### src/rtl/pipe_ctrl_pkg.sv
// ---------------------------------------------------------------------------
// pipe_ctrl_pkg
// Shared definitions for the pipeline hazard controller.
//   state_t         : controller FSM states (RUN, MUL_BUSY)
//   MUL_CYCLES_DEF  : default EX-stage occupancy of a multi-cycle instruction
//   REG_IDX_W       : register-index width (32 architectural registers)
//   CNT_W           : width of the multi-cycle down-counter
// ---------------------------------------------------------------------------
package pipe_ctrl_pkg;

    typedef enum logic {
        RUN      = 1'b0,
        MUL_BUSY = 1'b1
    } state_t;

    localparam int MUL_CYCLES_DEF = 4;
    localparam int REG_IDX_W      = 5;
    localparam int CNT_W          = 4;

endpackage

### src/rtl/load_use_detect.sv
// ---------------------------------------------------------------------------
// load_use_detect
// Purely combinational load-use hazard comparator. Flags a hazard when the
// instruction in EX is a load writing a non-zero register that the
// instruction in ID reads as either source.
//   i_rs1, i_rs2 : source registers of the ID instruction
//   i_rd         : destination register of the EX instruction
//   i_memread    : EX instruction is a load
//   o_hazard     : load-use hazard present
// ---------------------------------------------------------------------------
module load_use_detect
    import pipe_ctrl_pkg::*;
(
    input  logic [REG_IDX_W-1:0] i_rs1,
    input  logic [REG_IDX_W-1:0] i_rs2,
    input  logic [REG_IDX_W-1:0] i_rd,
    input  logic                 i_memread,
    output logic                 o_hazard
);

    logic w_rd_nonzero;
    logic w_match;

    // x0 is hard-wired to zero, so a load "to" x0 never creates a dependency.
    assign w_rd_nonzero = (i_rd != '0);
    assign w_match      = (i_rd == i_rs1) || (i_rd == i_rs2);
    assign o_hazard     = i_memread && w_rd_nonzero && w_match;

endmodule

### src/rtl/pipe_hazard_ctrl.sv
// ---------------------------------------------------------------------------
// pipe_hazard_ctrl
// Stall/flush controller for a 5-stage pipeline. Handles, highest priority
// first: a global memory freeze, multi-cycle (mul/div) EX occupancy, taken
// branch flush, and load-use bubbles.
//
// Ports
//   clk, rst         : clock, asynchronous active-high reset
//   id_rs1, id_rs2   : ID-stage source registers
//   ex_rd            : EX-stage destination register
//   ex_memread       : EX instruction is a load
//   ex_mul           : EX instruction is multi-cycle
//   ex_branch_taken  : EX branch resolved taken
//   mem_busy         : data memory not ready, freeze everything
//   *_load           : load enables for PC and IF/ID, ID/EX, EX/MEM, MEM/WB
//   *_flush          : insert a bubble into that register on the next edge
//   stall            : NOT pc_load
//   stall_cycles     : running count of cycles with stall=1 (wraps)
//   dbg_state        : current FSM state, for observation only
//
// All load/flush outputs are combinational from state, counter and inputs;
// only the FSM, the down-counter and stall_cycles are registered.
// MUL_CYCLES legal range is 2..16.
// ---------------------------------------------------------------------------
module pipe_hazard_ctrl
    import pipe_ctrl_pkg::*;
#(
    parameter int MUL_CYCLES = MUL_CYCLES_DEF
) (
    input  logic                 clk,
    input  logic                 rst,
    input  logic [REG_IDX_W-1:0] id_rs1,
    input  logic [REG_IDX_W-1:0] id_rs2,
    input  logic [REG_IDX_W-1:0] ex_rd,
    input  logic                 ex_memread,
    input  logic                 ex_mul,
    input  logic                 ex_branch_taken,
    input  logic                 mem_busy,
    output logic                 pc_load,
    output logic                 ifid_load,
    output logic                 idex_load,
    output logic                 exmem_load,
    output logic                 memwb_load,
    output logic                 ifid_flush,
    output logic                 idex_flush,
    output logic                 exmem_flush,
    output logic                 stall,
    output logic [31:0]          stall_cycles,
    output state_t               dbg_state
);

    // The entry cycle is itself one stall cycle, so the counter covers the
    // remaining MUL_CYCLES-2 stalls before the release cycle.
    localparam logic [CNT_W-1:0] CNT_LOAD = CNT_W'(MUL_CYCLES - 2);

    state_t           r_state;
    state_t           w_state_nxt;
    logic [CNT_W-1:0] r_cnt;
    logic [CNT_W-1:0] w_cnt_nxt;
    logic [31:0]      r_stall_cycles;
    logic             w_load_use;

    load_use_detect u_load_use_detect (
        .i_rs1     (id_rs1),
        .i_rs2     (id_rs2),
        .i_rd      (ex_rd),
        .i_memread (ex_memread),
        .o_hazard  (w_load_use)
    );

    always_comb begin
        // Default: RUN, no hazard -- everything advances, nothing flushed.
        pc_load     = 1'b1;
        ifid_load   = 1'b1;
        idex_load   = 1'b1;
        exmem_load  = 1'b1;
        memwb_load  = 1'b1;
        ifid_flush  = 1'b0;
        idex_flush  = 1'b0;
        exmem_flush = 1'b0;
        w_state_nxt = r_state;
        w_cnt_nxt   = r_cnt;

        if (mem_busy) begin
            // Global freeze: nothing moves, FSM and counter hold.
            pc_load    = 1'b0;
            ifid_load  = 1'b0;
            idex_load  = 1'b0;
            exmem_load = 1'b0;
            memwb_load = 1'b0;
        end else if (r_state == MUL_BUSY) begin
            if (r_cnt != '0) begin
                // Hold PC..ID/EX, feed bubbles into EX/MEM while EX is busy.
                pc_load     = 1'b0;
                ifid_load   = 1'b0;
                idex_load   = 1'b0;
                exmem_flush = 1'b1;
                w_cnt_nxt   = r_cnt - 1'b1;
            end else begin
                // Release cycle: the instruction leaves EX. A following
                // ex_mul is only seen as a fresh entry next cycle.
                w_state_nxt = RUN;
            end
        end else if (ex_mul) begin
            pc_load     = 1'b0;
            ifid_load   = 1'b0;
            idex_load   = 1'b0;
            exmem_flush = 1'b1;
            w_state_nxt = MUL_BUSY;
            w_cnt_nxt   = CNT_LOAD;
            // MUL_CYCLES == 2 loads zero: one stall, then release.
        end else if (ex_branch_taken) begin
            ifid_flush = 1'b1;
            idex_flush = 1'b1;
        end else if (w_load_use) begin
            // Hold PC and IF/ID, push one bubble into ID/EX.
            pc_load    = 1'b0;
            ifid_load  = 1'b0;
            idex_flush = 1'b1;
        end
    end

    assign stall = ~pc_load;

    always_ff @(posedge clk or posedge rst) begin
        if (rst) begin
            r_state        <= RUN;
            r_cnt          <= '0;
            r_stall_cycles <= '0;
        end else begin
            r_state <= w_state_nxt;
            r_cnt   <= w_cnt_nxt;
            if (stall) begin
                r_stall_cycles <= r_stall_cycles + 32'd1;
            end
        end
    end

    assign stall_cycles = r_stall_cycles;
    assign dbg_state    = r_state;

endmodule
### config.mk
export PLATFORM = ihp-sg13g2
export DESIGN_NAME = pipe_hazard_ctrl
export DESIGN_NICKNAME = d
export VERILOG_FILES = /design/src/rtl/pipe_ctrl_pkg.sv /design/src/rtl/load_use_detect.sv /design/src/rtl/pipe_hazard_ctrl.sv
export SDC_FILE = /design/constraint.sdc
export NUM_CORES = 1
export LEC_CHECK = 0
export BUFFER_PORTS_ARGS = -buffer_cell sg13g2_buf_2
export CAP_MARGIN = 0
export CORE_MARGIN = 30
export CORE_UTILIZATION = 45
export CTS_BUF_LIST = sg13g2_buf_2
export DETAILED_ROUTE_END_ITERATION = 10
export PLACE_DENSITY = 0.71
export SYNTH_ARGS = -nofsm -noshare
export SYNTH_HDL_FRONTEND = slang
export SYNTH_SLANG_ARGS = --single-unit
### constraint.sdc
create_clock -name clk -period 2.2 [get_ports clk]
set_clock_uncertainty 0.2 [all_clocks]
set_input_delay 0.22 -clock clk [delete_from_list [all_inputs] [get_ports clk]]
set_output_delay 0.22 -clock clk [all_outputs]
set_load 0.02 [all_outputs]
# Word level (Yosys, flattened, before mapping)
# Index checks and enable logic that the tools add are counted.
[word_totals]
output_inout_bits = 42
elab_cells = 43
ff_bits = 37
[op_classes]
eq_ne = 3
n_mux = 26
add_sub_neg = 2
n_bitwise = 2
n_reduce_logical = 7
[ops]
columns = ["operator", "count"]
rows = [
  ["$add 32x1->32 const B", 1],
  ["$mux 1", 23],
  ["$mux 4", 3],
  ["$eq 5x5->1", 2],
  ["$reduce_bool 5->1", 1],
  ["$reduce_bool 4->1", 1],
  ["$sub 4x1->4 const B", 1],
  ["$reduce_and 3->1", 1],
  ["$logic_and 1x1->1", 2],
  ["$ne 2x1->1 const B", 1],
  ["$not 1->1", 2],
  ["$reduce_bool 2->1", 1],
  ["$logic_or 1x1->1", 1],
]

# Logic depth before layout (Yosys ltp)
# Gate-level depths: netlist (run 1).
[logic_depth]
ltp_word = 9
mapped_depth = 9
ltp_nobuf = 6

# Modules after synthesis
# Synthesis (run 1) repeated with hierarchy kept, for this count alone.
[unflattened]
hier_cells = 171
hier_area_um2 = 3334.8
[by_module_without_submodules]
columns = ["mod", "seq_area_each_um2", "cells_per_inst", "area_each_um2", "n_inst"]
rows = [
  ["pipe_hazard_ctrl", 1812.6, 154, 3106.2, 1],
  ["load_use_detect", 0.0, 17, 228.6, 1],
]

# Worst setup path before layout (run 1)
# OpenSTA, ideal clock, no wires.
[synth_timing]
path_kind = "register -> output"
from = "register r_cnt[1]"
to = "output pc_load"
arrival_ps = 1324
path_stages_with_launch = 9
path_buffers = 3
slack_ps = 456
path_cell_list = "dfrbpq_1 > nor4_1 > a21oi_1 > nor2_1 > o21ai_1 > buf_4 > buf_1 > inv_1 > buf_1"
[synth_via]
elab_chain_len = 4
[synth_rtl]
columns = ["item", "line_no", "rtl"]
rows = [
  ["start, declared", "pipe_hazard_ctrl.sv:58", "logic [CNT_W-1:0] r_cnt;"],
  ["start signal, assigned", "pipe_hazard_ctrl.sv:132", "r_cnt <= w_cnt_nxt;"],
  ["$reduce_bool 4->1", "pipe_hazard_ctrl.sv:92", "if (r_cnt != '0) begin"],
  ["$mux 1 (3 in a row)", "-", ""],
  ["end, declared", "pipe_hazard_ctrl.sv:39", "output logic pc_load,"],
]
# Every way passes these cells.

# Final worst setup path (run 1)
[layout_timing]
from = "register r_cnt[1]"
to = "output pc_load"
[layout_via]
elab_chain_len = 4
[layout_rtl]
columns = ["item", "line_no", "rtl"]
rows = [
  ["$reduce_bool 4->1", "pipe_hazard_ctrl.sv:92", ""],
  ["$mux 1", "pipe_hazard_ctrl.sv:92", ""],
  ["$mux 1", "pipe_hazard_ctrl.sv:91", "end else if (r_state == MUL_BUSY) begin"],
  ["$mux 1", "pipe_hazard_ctrl.sv:84", "if (mem_busy) begin"],
]
# Every way passes these cells.

==> results of run 1 <==
cells by family after synthesis:
kind of cell | share of synthesized area
AOI/OAI and AO/OA | 0.0349
xor gates and xnor gates | 0.175
buffers and inverters | 0.0677
DFF | 0.521
muxes | 0.00521
and+or+nand+nor | 0.196
Yosys cell counts:
library cell | n | area (um2)
a21o_1 | 2 | 25.4
mux2_1 | 1 | 18.1
a22oi_1 | 3 | 32.5
o21ai_1 | 3 | 27.2
nand2_1 | 8 | 58.1
or3_1 | 1 | 12.7
xnor2_1 | 31 | 450
nor4_1 | 4 | 43.5
nand4_1 | 12 | 131
and3_1 | 1 | 12.7
inv_1 | 10 | 54.4
nor2b_1 | 2 | 18.1
xor2_1 | 11 | 160
and2_2 | 1 | 10.9
nand3_1 | 15 | 136
and2_1 | 9 | 81.6
nor2_1 | 7 | 50.8
and4_2 | 1 | 16.3
dfrbpq_1 | 37 | 1810
and3_2 | 1 | 12.7
nor3_1 | 3 | 27.2
buf_4 | 2 | 29.0
buf_16 | 1 | 45.4
and4_1 | 5 | 72.6
buf_8 | 3 | 70.8
buf_1 | 5 | 36.3
a21oi_1 | 4 | 36.3
stage by stage:
step / power, mW / hold slack [ns]
floorplan: 1.31 / 0.0564
global placement: 1.43 / 0.0666
detailed placement: 1.44 / 0.0695
CTS: 1.66 / 0.0858
global route: 1.73 / 0.107
finish: 1.65 / 0.0953
registers in the layout (all words and copies together), names as in the netlist:
signal and count:
r_cnt 4, dbg_state 1, stall_cycles 32
worst max-delay path: stages (launching register included):
cell,delay [ns]
dfrbpq_1,0.23
nor4_2,0.20
a21oi_1,0.13
nor2_1,0.10
o21ai_1,0.13
buf_2,0.15
buf_2,0.13
inv_1,0.05
buf_2,0.10
cell type report:
class | count | area share
Multi-Input combinational cell | 125 | 0.352
Timing Repair Buffer | 78 | 0.169
Inverter | 10 | 0.0133
Sequential cell | 37 | 0.442
Clock buffer | 9 | 0.0199
Clock inverter | 3 | 0.00398
placed cells by master, fill, tap and decap left out, types with 2 or more instances in the layout:
cell,synthesis,final
nor3_1,3,3
a21oi_1,4,4
xor2_1,11,11
a21o_1,2,2
and2_1,9,9
buf_1,5,13
nand3_1,15,15
nor2b_1,2,2
and4_1,5,5
o21ai_1,3,3
dfrbpq_1,37,37
buf_2,0,73
inv_1,10,13
nand2_1,8,8
nand4_1,12,12
a22oi_1,3,3
xnor2_1,31,31
nor2_1,7,7
nor4_1,4,3
per-layer routing:
| metal | up-vias | track usage | share of wire |
|---|---|---|---|
| Metal5 | - | 0 | 0.0011 |
| Metal2 | 659 | 0.113 | 0.56 |
| Metal3 | 14 | 0.0722 | 0.43 |
| Metal4 | 3 | 0 | 0.0061 |
| Metal1 | 803 | - | - |
final timing paths:
| kind | from | endpoint | slack, ns | cells past startpoint |
|---|---|---|---|---|
| worst min register to register | r_cnt[3]$_DFFE_PP0P_ | r_cnt[3]$_DFFE_PP0P_ | 0.1 | 1 |
| max in group asynchronous | rst | stall_cycles[8]$_DFFE_PP0N_ | 1.17 | 4 |
| worst max-delay path | r_cnt[1]$_DFFE_PP0P_ | pc_load | 0.31 | 8 |
| worst min-delay path | r_cnt[3]$_DFFE_PP0P_ | r_cnt[3]$_DFFE_PP0P_ | 0.1 | 1 |
| min in group asynchronous | rst | r_cnt[3]$_DFFE_PP0P_ | 0.11 | 2 |
| worst max register to register | stall_cycles[0]$_DFFE_PP0N_ | stall_cycles[29]$_DFFE_PP0N_ | 0.52 | 7 |
power by group through the flow:
| stage | clock [mW] | combinational [mW] | sequential, mW |
|---|---|---|---|
| floorplan | 0 | 0.169 | 1.14 |
| finish | 0.230 | 0.317 | 1.10 |
| global route | 0.263 | 0.354 | 1.11 |
| detailed placement | 0 | 0.321 | 1.12 |
| global placement | 0 | 0.313 | 1.11 |
| CTS | 0.237 | 0.324 | 1.10 |
timing repair:
action,4_1_cts,5_1_grt
hold endpoints to repair,1,0
resized for setup,0,1
setup endpoints to repair,0,2
hold buffers,1,0
==> impl_results.md, run 1 <==
- Clock Power Share: 0.139
- Fin util: 0.540
- Crit path setup slack, layout: 0.309 ns
- Gpl congestion: 0.556
- Vias in the first global route: 1549
- H-tree Lvls: 3
- Ant. Diodes: 0
- Yosys reg bits: 37
- Setup TNS: 0 ns
- Leak: 238 nW
- Sequential share of the synthesized area: 0.521
- Placed cell area: 0.00398 mm2
- # DRC: 0
- Worst-path fanout max: 8
- Final std cells w/o fill: 262
- Placement Setup Slack: 0.423 ns
- CP endpoint kind: output pin
- GRT Total Usage: 0.0451
- Footprint of the multi-input gates: 0.00144 mm2
- Vias after detailed routing: 1479
- Initial antenna violation count: 0
- Final Critical Period: 1.89 ns
- Chip width: 148 um
- Final Hold Vio Count: 0
- Syn nets: 204
- Metal3 wire length: 3030 um
- Post-route clock period utilization: 0.859
- Area grow syn2layout: 17.8%
- WL/cell: 26.8 um
- Synthesis Warnings: 1
- Num ports: 63
- Deepest clock path buffer count: 2
- Total grt overflow: 0
- Antenna Nets Post-Route: 0
- Largest net degree at the start of global routing: 9
- HPWL after DPL: 5730 um
- CTS tree: built
- # rows: 23
- Share of layout cells above drive strength 1: 0.294
- Hold Crit Class: reg -> reg
- Reg area: 0.00181 mm2
- Tap Cells: 0
- Max-fanout violation count: 0
- Later-pin clock latency in the skew report: 0.25 ns
- CP Class: reg -> out
- Int Power: 1.26 mW
- Worst vdd ir: 2.31 mV
- Mapped Area: 0.00348 mm2
- CP Data Required Time: 1.78 ns
- Core area: 0.00760 mm2
- Worst Tran Pin Value: 0.247 ns
- Net switching power: 0.387 mW
- CTS Root Cell: buf_2
- Mapped Cells: 183
- FMAX: 529 MHz
- Finished Cell Area: 0.00410 mm2
- Max-cap viol count: 0
- DRT Metal2 WL: 3930 um
- PD cells: 403 mW/mm2
- Die Area: 0.0219 mm2
- Avg Inst Size Synth: 19.0 um2
- Pins over their slew limit: 0
- Unrepaired setup endpoints after global routing: false
- Setup repair bufs after CTS: 0
- Netlist cell types: 27
- First-pass GRT wire length: 10700 um
- 1st-iter DRT viols: 83
- Initial Util: 0.458
- Max transition margin: 0.901
- Endpoints failing setup: 0
- Startpoint Class: flip-flop
- Seq pwr share: 0.668
- Reg clk slew, reported paths: 0.06 ns
- Arr. time, crit path: 1.47 ns
- Final WL: 7010 um
- Placed cell count: 249
- CTS buffer count: 9
- Count of buffers from port buffering: 62
- Fillers: 433
- Pre-antenna DRT Iters: 4
- Switch share: 0.235
- Nets: 282
- Clock Sinks: 37
- Status: completed
- Power share of the combinational group: 0.192
- Routed wl Metal4: 43 um
- Die height: 148 um
- Drt via density: 5.65
Power figures use the tool's default switching activity.
==> inputs of run 2 (changes only) <==
--- a/config.mk
+++ b/config.mk
@@ -11,7 +11,9 @@
 export CORE_UTILIZATION = 45
 export CTS_BUF_LIST = sg13g2_buf_2
 export DETAILED_ROUTE_END_ITERATION = 10
-export PLACE_DENSITY = 0.71
+export GPL_TIMING_DRIVEN = 0
+export PLACE_DENSITY = 0.72
 export SYNTH_ARGS = -nofsm -noshare
 export SYNTH_HDL_FRONTEND = slang
+export SYNTH_HIERARCHICAL = 1
 export SYNTH_SLANG_ARGS = --single-unit
==> run 2 against run 1 <==
Compared with the run above: via count is 5.9% lower; sequential cell count stayed put; worst setup slack better by 0.069 ns; register-to-register slack hardly changed; largest cell class unchanged; highest routed layer is now Metal4.
==> impl_results.md, run 2 <==
- Endpoints failing setup: 0
- FMAX: 549 MHz
- Reg clk slew, reported paths: 0.05 ns
- Area grow syn2layout: 21.8%
- Unrepaired setup endpoints after global routing: false
- CP endpoint kind: output pin
- Mapped Area: 0.00333 mm2
- Critical-path top delay cell: buf_1
- Deepest clock path buffer count: 2
- WL/cell: 26.7 um
- Sequential share of the synthesized area: 0.544
- # DRC: 0
- Finished Cell Area: 0.00406 mm2
- Leak: 212 nW
- Initial Util: 0.469
- Share of layout cells above drive strength 1: 0.315
- Gpl congestion: 0.535
- Reg2reg path depth: 7
- Num ports: 63
- CP Buf/Inv Count: 6
- GRT Total Usage: 0.0446
- Max transition margin: 0.902
- Worst reg2reg endpoint: stall_cycles[25]$_DFFE_PP0N_
- Most common cell after layout, fill and taps aside: buf_2
- Setup repair bufs after CTS: 0
- Max-cap viol count: 0
- Post-synth top area share: 0.544
- Crit path from: ex_rd[1]
- PD cells: 403 mW/mm2
- HPWL after DPL: 5650 um
- Slowest stage delay, CP: 0.16 ns
- Vias after detailed routing: 1391
- CP Class: in -> out
- Chip width: 146 um
- Most frequent cells in the layout: buf_2, dfrbpq_1, xnor2_1
- Status: completed
- Die height: 146 um
- Initial antenna violation count: 0
- Worst Tran Pin Value: 0.245 ns
- Leading area contributor after synthesis: dfrbpq_1
- Vias in the first global route: 1459
- Post-route clock period utilization: 0.828
- Crit-path leading delay family: buffers and inverters
- CTS tree: built
- Worst vdd ir: 4.61 mV
- CP Depth: 12
- Hold Crit Class: in -> reg
- Startpoint Class: primary input
- Final Hold Vio Count: 0
- Tap Cells: 0
- DRT Metal2 WL: 3970 um
- Arr. time, crit path: 1.40 ns
- # rows: 22
- Placed cell area: 0.00396 mm2
- Largest register FFs: 32
- Synthesis Warnings: 4
- Post-synth top cells: dfrbpq_1, xnor2_1, nand3_1
- 1st-iter DRT viols: 58
- Antenna Nets Post-Route: 0
- Later-pin clock latency in the skew report: 0.24 ns
- First-pass GRT wire length: 10300 um
- Pins over their slew limit: 0
- Mapped Cells: 171
- Crit path cell chain: buf_2 -> xor2_1 -> nor3_2 -> nand3_1 -> a21oi_1 -> nand2b_1 -> a22oi_1 -> buf_2 -> buf_1 -> inv_1 -> buf_1 -> buf_2
- CP Data Required Time: 1.78 ns
- Largest net degree at the start of global routing: 9
- Clock Sinks: 37
- Fillers: 393
- Ant. Diodes: 0
- Total grt overflow: 0
- Reg area: 0.00181 mm2
- Avg Inst Size Synth: 19.5 um2
- Post-CTS Resized: 0
- Worst R2R Start: stall_cycles[1]$_DFFE_PP0N_
- CTS buffer count: 9
- Critical Path End: pc_load
- Final Critical Period: 1.82 ns
- Syn nets: 192
- Largest cells by area after synthesis: dfrbpq_1, xnor2_1, xor2_1
- Worst R2R Setup Slack: 0.53 ns
- Top-count cell post-synth: dfrbpq_1
- Drt via density: 5.48
- Yosys reg bits: 37
- CTS Root Cell: buf_2
- Setup TNS: 0 ns
- Nets: 274
- H-tree Lvls: 3
- Most common cell on crit path: buf_2
- Count of buffers from port buffering: 62
- Worst-path fanout max: 8
- Max-fanout violation count: 0
- Pre-antenna DRT Iters: 4
- Footprint of the multi-input gates: 0.00140 mm2
- Final WL: 6790 um
- Hold_buf cts: 0
- Core area: 0.00711 mm2
- Routed wl Metal4: 50 um
- Die Area: 0.0213 mm2
- Metal3 wire length: 2770 um
- Netlist cell types: 29
- Top FF cell, synth: dfrbpq_1
## run 2: cell types whose count changed in the layout (fill, tap and decap cells not counted), moves of 3 or more
cell     before  now
nand4_1      12    6
inv_1        13   10
and2_1        9    5
o21ai_1       3    7
## run 2: how the worst min path moves through the flow
| stage | startpoint | end | cells past startpoint | slack, ns |
|---|---|---|---|---|
| floorplan | r_cnt[3]$_DFFE_PP0P_ | r_cnt[3]$_DFFE_PP0P_ | 2 | 0.07 |
| global placement | stall_cycles[31]$_DFFE_PP0N_ | stall_cycles[31]$_DFFE_PP0N_ | 1 | 0.07 |
| detailed placement | stall_cycles[31]$_DFFE_PP0N_ | stall_cycles[31]$_DFFE_PP0N_ | 1 | 0.07 |
| CTS | mem_busy | dbg_state$_DFFE_PP0N_ | 2 | 0.01 |
| global route | ex_mul | r_cnt[1]$_DFFE_PP0P_ | 3 | 0.007 |
| finish | mem_busy | dbg_state$_DFFE_PP0N_ | 2 | 0.02 |
## run 2: through the flow
| step | total power, mW | worst slack, ns | cells | util | hold slack [ns] |
|---|---|---|---|---|---|
| 3_3_place_gp | 1.42 | 0.314 | 233 | 0.549 | 0.0708 |
| 2_1_floorplan | 1.30 | 0.515 | 171 | - | 0.0666 |
| 5_1_grt | 1.71 | 0.199 | 254 | 0.572 | 0.00694 |
| 4_1_cts | 1.65 | 0.359 | 254 | 0.572 | 0.0127 |
| 6_report | 1.64 | 0.378 | 254 | 0.572 | 0.0211 |
| 3_5_place_dp | 1.43 | 0.200 | 242 | 0.558 | 0.0729 |
## run 2: report_power, final
| group | total, mW | switching [mW] | internal, mW |
|---|---|---|---|
| registers | 1.10 | 0.0667 | 1.04 |
| clock network | 0.224 | 0.139 | 0.0844 |
| logic | 0.310 | 0.172 | 0.138 |
## run 2: logic make-up (layout without fill, tap and decap cells)
group,count (synthesis),count (layout),share of synthesized area
xor gates and xnor gates,42,42,0.183
buffers and inverters,13,96,0.0370
muxes,1,1,0.00544
AOI/OAI and AO/OA,15,15,0.0430
DFF,37,37,0.544
and+or+nand+nor,63,63,0.188
## run 2: area by class of cell
cell class / instances / area share
sequential: 37 / 0.446
inverter: 7 / 0.00938
buffer: 6 / 0.0210
timing repair buffer: 71 / 0.155
clock inverter: 3 / 0.00402
multi-input combinational: 121 / 0.345
clock buffer: 9 / 0.0201
## run 2: metal layers
metal   GRT usage  share of wire
Metal2      0.117           0.59
Metal4          0         0.0074
Metal3     0.0673           0.41
Metal5          0              0
==> inputs of run 3 (changes only) <==
--- a/config.mk
+++ b/config.mk
@@ -5,6 +5,7 @@
 export SDC_FILE = /design/constraint.sdc
 export NUM_CORES = 1
 export LEC_CHECK = 0
+export ABC_AREA = 1
 export BUFFER_PORTS_ARGS = -buffer_cell sg13g2_buf_2
 export CAP_MARGIN = 0
 export CORE_MARGIN = 30
==> constraint.sdc (replaced) <==
create_clock -name clk -period 1.7 [get_ports clk]
set_clock_uncertainty 0.2 [all_clocks]
set_input_delay 0.17 -clock clk [delete_from_list [all_inputs] [get_ports clk]]
set_output_delay 0.17 -clock clk [all_outputs]
set_load 0.02 [all_outputs]
==> run 3 against run 2 <==
Compared with the run above: worst setup slack got worse by 0.26 ns; register-to-register slack worse by 0.33 ns; utilization increased by 1.7 points; die area up 0.83%; sequential cell count unchanged; critical endpoint is now stall_cycles[14]$_DFFE_PP0N_; sequential power rose by 29%; final cell count is 18% higher.
==> impl_results.md, run 3 <==
- # rows: 22
- Slowest stage delay, CP: 0.16 ns
- Vias in the first global route: 1555
- H-tree Lvls: 3
- Largest cells by area after synthesis: dfrbpq_1, xnor2_1, nor2_1
- Tap Cells: 0
- CTS Root Cell: buf_2
- Final Critical Period: 1.58 ns
- Reg2reg path depth: 12
- Die height: 147 um
- Die Area: 0.0215 mm2
- Top FF cell, synth: dfrbpq_1
- Area grow syn2layout: 25.1%
- Fin util: 0.589
- Unrepaired setup endpoints after global routing: false
- Worst-path fanout max: 8
- Mapped Cells: 207
- CP Class: in -> reg
- Pins over their slew limit: 0
- Largest register FFs: 32
- WL/cell: 23.1 um
- Most frequent cells in the layout: buf_2, dfrbpq_1, inv_1
- Deepest clock path buffer count: 2
- First-pass GRT wire length: 10300 um
- Mapped Area: 0.00338 mm2
- CTS buffer count: 9
- Core area: 0.00719 mm2
- Post-synth top area share: 0.536
- Drt via density: 5.02
- Sequential share of the synthesized area: 0.536
- Crit path cell chain: buf_2 -> nand2b_1 -> nand2_1 -> nor2_1 -> nor2b_1 -> nor2_1 -> nor2b_1 -> inv_1 -> nor2_2 -> nand2_1 -> nand3_1 -> buf_8 -> nand3_1 -> buf_2 -> nor2b_2 -> buf_1 -> xor2_1
- Hold Crit Class: in -> async
- Worst R2R Start: dbg_state$_DFFE_PP0N_
- Chip width: 147 um
- Post-synth top cells: dfrbpq_1, inv_1, nor2_1
- Yosys reg bits: 37
- Worst vdd ir: 4.87 mV
- Final WL: 6930 um
- Reg clk slew, reported paths: 0.06 ns
- FMAX: 631 MHz
- Leading area contributor after synthesis: dfrbpq_1
- Crit path from: ex_rd[0]
- Crit path setup slack, layout: 0.116 ns
- Most common cell after layout, fill and taps aside: buf_2
- Syn nets: 228
- Share of layout cells above drive strength 1: 0.320
- Count of buffers from port buffering: 62
- Endpoints failing setup: 0
- Placement Setup Slack: -0.547 ns
- Nets: 320
- Max-cap viol count: 0
- Worst R2R Setup Slack: 0.20 ns
- Ant. Diodes: 0
- Gpl congestion: 0.524
- Arr. time, crit path: 1.51 ns
- Fillers: 420
- 1st-iter DRT viols: 78
- Max transition margin: 0.906
- Status: completed
- Netlist cell types: 26
- Initial antenna violation count: 0
- Critical-path top delay cell: nand3_1
- Vias after detailed routing: 1505
- Worst reg2reg endpoint: stall_cycles[19]$_DFFE_PP0N_
- Pre-antenna DRT Iters: 4
- # DRC: 0
- Synthesis Warnings: 4
- Top-count cell post-synth: dfrbpq_1
- Fin Hold WS: 0.0627 ns
- Initial Util: 0.471
- Max-fanout violation count: 0
- Antenna Nets Post-Route: 0
- Final std cells w/o fill: 300
- PD cells: 512 mW/mm2
- Startpoint Class: primary input
- Avg Inst Size Synth: 16.3 um2
- Num ports: 63
- CTS tree: built
- Post-route clock period utilization: 0.932
- Total grt overflow: 0
- Later-pin clock latency in the skew report: 0.25 ns
- Worst Tran Pin Value: 0.236 ns
- Largest net degree at the start of global routing: 9
- Leak: 203 nW
- Placed cell count: 278
- CP endpoint kind: flip-flop
- HPWL after DPL: 5730 um
- Clock Sinks: 37
- CP Data Required Time: 1.62 ns
- GRT Total Usage: 0.0440
- Final Hold Vio Count: 0
[run 3: changes by cell type in the layout (fill, tap and decap cells not counted), sizes merged, moves of 4 or more]
cell | previous run | this run
nand2 | 10 | 24
buf | 86 | 92
nor2 | 6 | 26
and2 | 5 | 1
and3 | 5 | 0
inv | 10 | 32
xnor2 | 30 | 12
a21oi | 5 | 15
nand4 | 6 | 1
nor2b | 1 | 14
[run 3: logic make-up after synthesis]
| group | count (synthesis) | share of synthesized area |
|---|---|---|
| buffers and inverters | 32 | 0.0638 |
| DFF | 37 | 0.536 |
| AOI/OAI and AO/OA | 23 | 0.0638 |
| xor gates and xnor gates | 22 | 0.0944 |
| and+or+nand+nor | 93 | 0.242 |
[run 3: per-stage QoR]
step                      total power [mW]  cell area [um2]  setup TNS (ns)
after floorplan                       1.71             3380               0
after global placement                1.88             3940           -2.44
after detailed placement              1.90             4010           -9.96
after CTS                             2.20             4190               0
after global routing                  2.27             4230               0
final                                 2.16             4230               0
[run 3: per-layer routing]
metal / routed length (um) / track usage / vias up
Metal5: 0 / 0 / -
Metal2: 4020 / 0.115 / 624
Metal3: 2810 / 0.0665 / 19
Metal1: - / - / 862
Metal4: 98 / 0 / 0
[run 3: repair_timing]
| item | CTS | global route |
|---|---|---|
| hold endpoints to repair | 3 | 0 |
| gates cloned | 0 | 0 |
| hold buffers | 1 | 0 |
| endpoints found under the setup margin | 24 | 13 |
| setup buffers | 4 | 6 |
| resized for setup | 6 | 4 |
| pin swaps | 2 | 3 |
[run 3: worst max path at each step]
stage	to	slack, ns	cells past startpoint
2_1_floorplan	stall_cycles[31]$_DFFE_PP0N_	0.06	17
3_3_place_gp	stall_cycles[31]$_DFFE_PP0N_	-0.21	17
3_5_place_dp	stall_cycles[20]$_DFFE_PP0N_	-0.55	18
4_1_cts	stall_cycles[19]$_DFFE_PP0N_	0.02	20
5_1_grt	stall_cycles[20]$_DFFE_PP0N_	0.02	18
6_report	stall_cycles[14]$_DFFE_PP0N_	0.12	17
[run 3: layout make-up]
type | count | area [um2] | share of cell area
clock buffers | 9 | 81.6 | 0.0193
repair buffers | 82 | 766 | 0.181
inverters | 29 | 178 | 0.0420
multi-input cells | 138 | 1360 | 0.322
plain buffers | 2 | 14.5 | 0.00343
flip-flops and latches | 37 | 1810 | 0.429
clock inverters | 3 | 16.3 | 0.00386
[run 3: worst max-delay path, delay by kind of cell]
kind | cells | cell delay (ns)
XOR/XNOR | 1 | 0.09
AND/OR/NAND/NOR | 11 | 0.80
buffers and inverters | 5 | 0.46
[run 3: where the power goes]
group	internal [mW]	switching (mW)
Sequential	1.34	0.0809
Combinational	0.203	0.251
Clock	0.109	0.182
Total	1.65	0.513
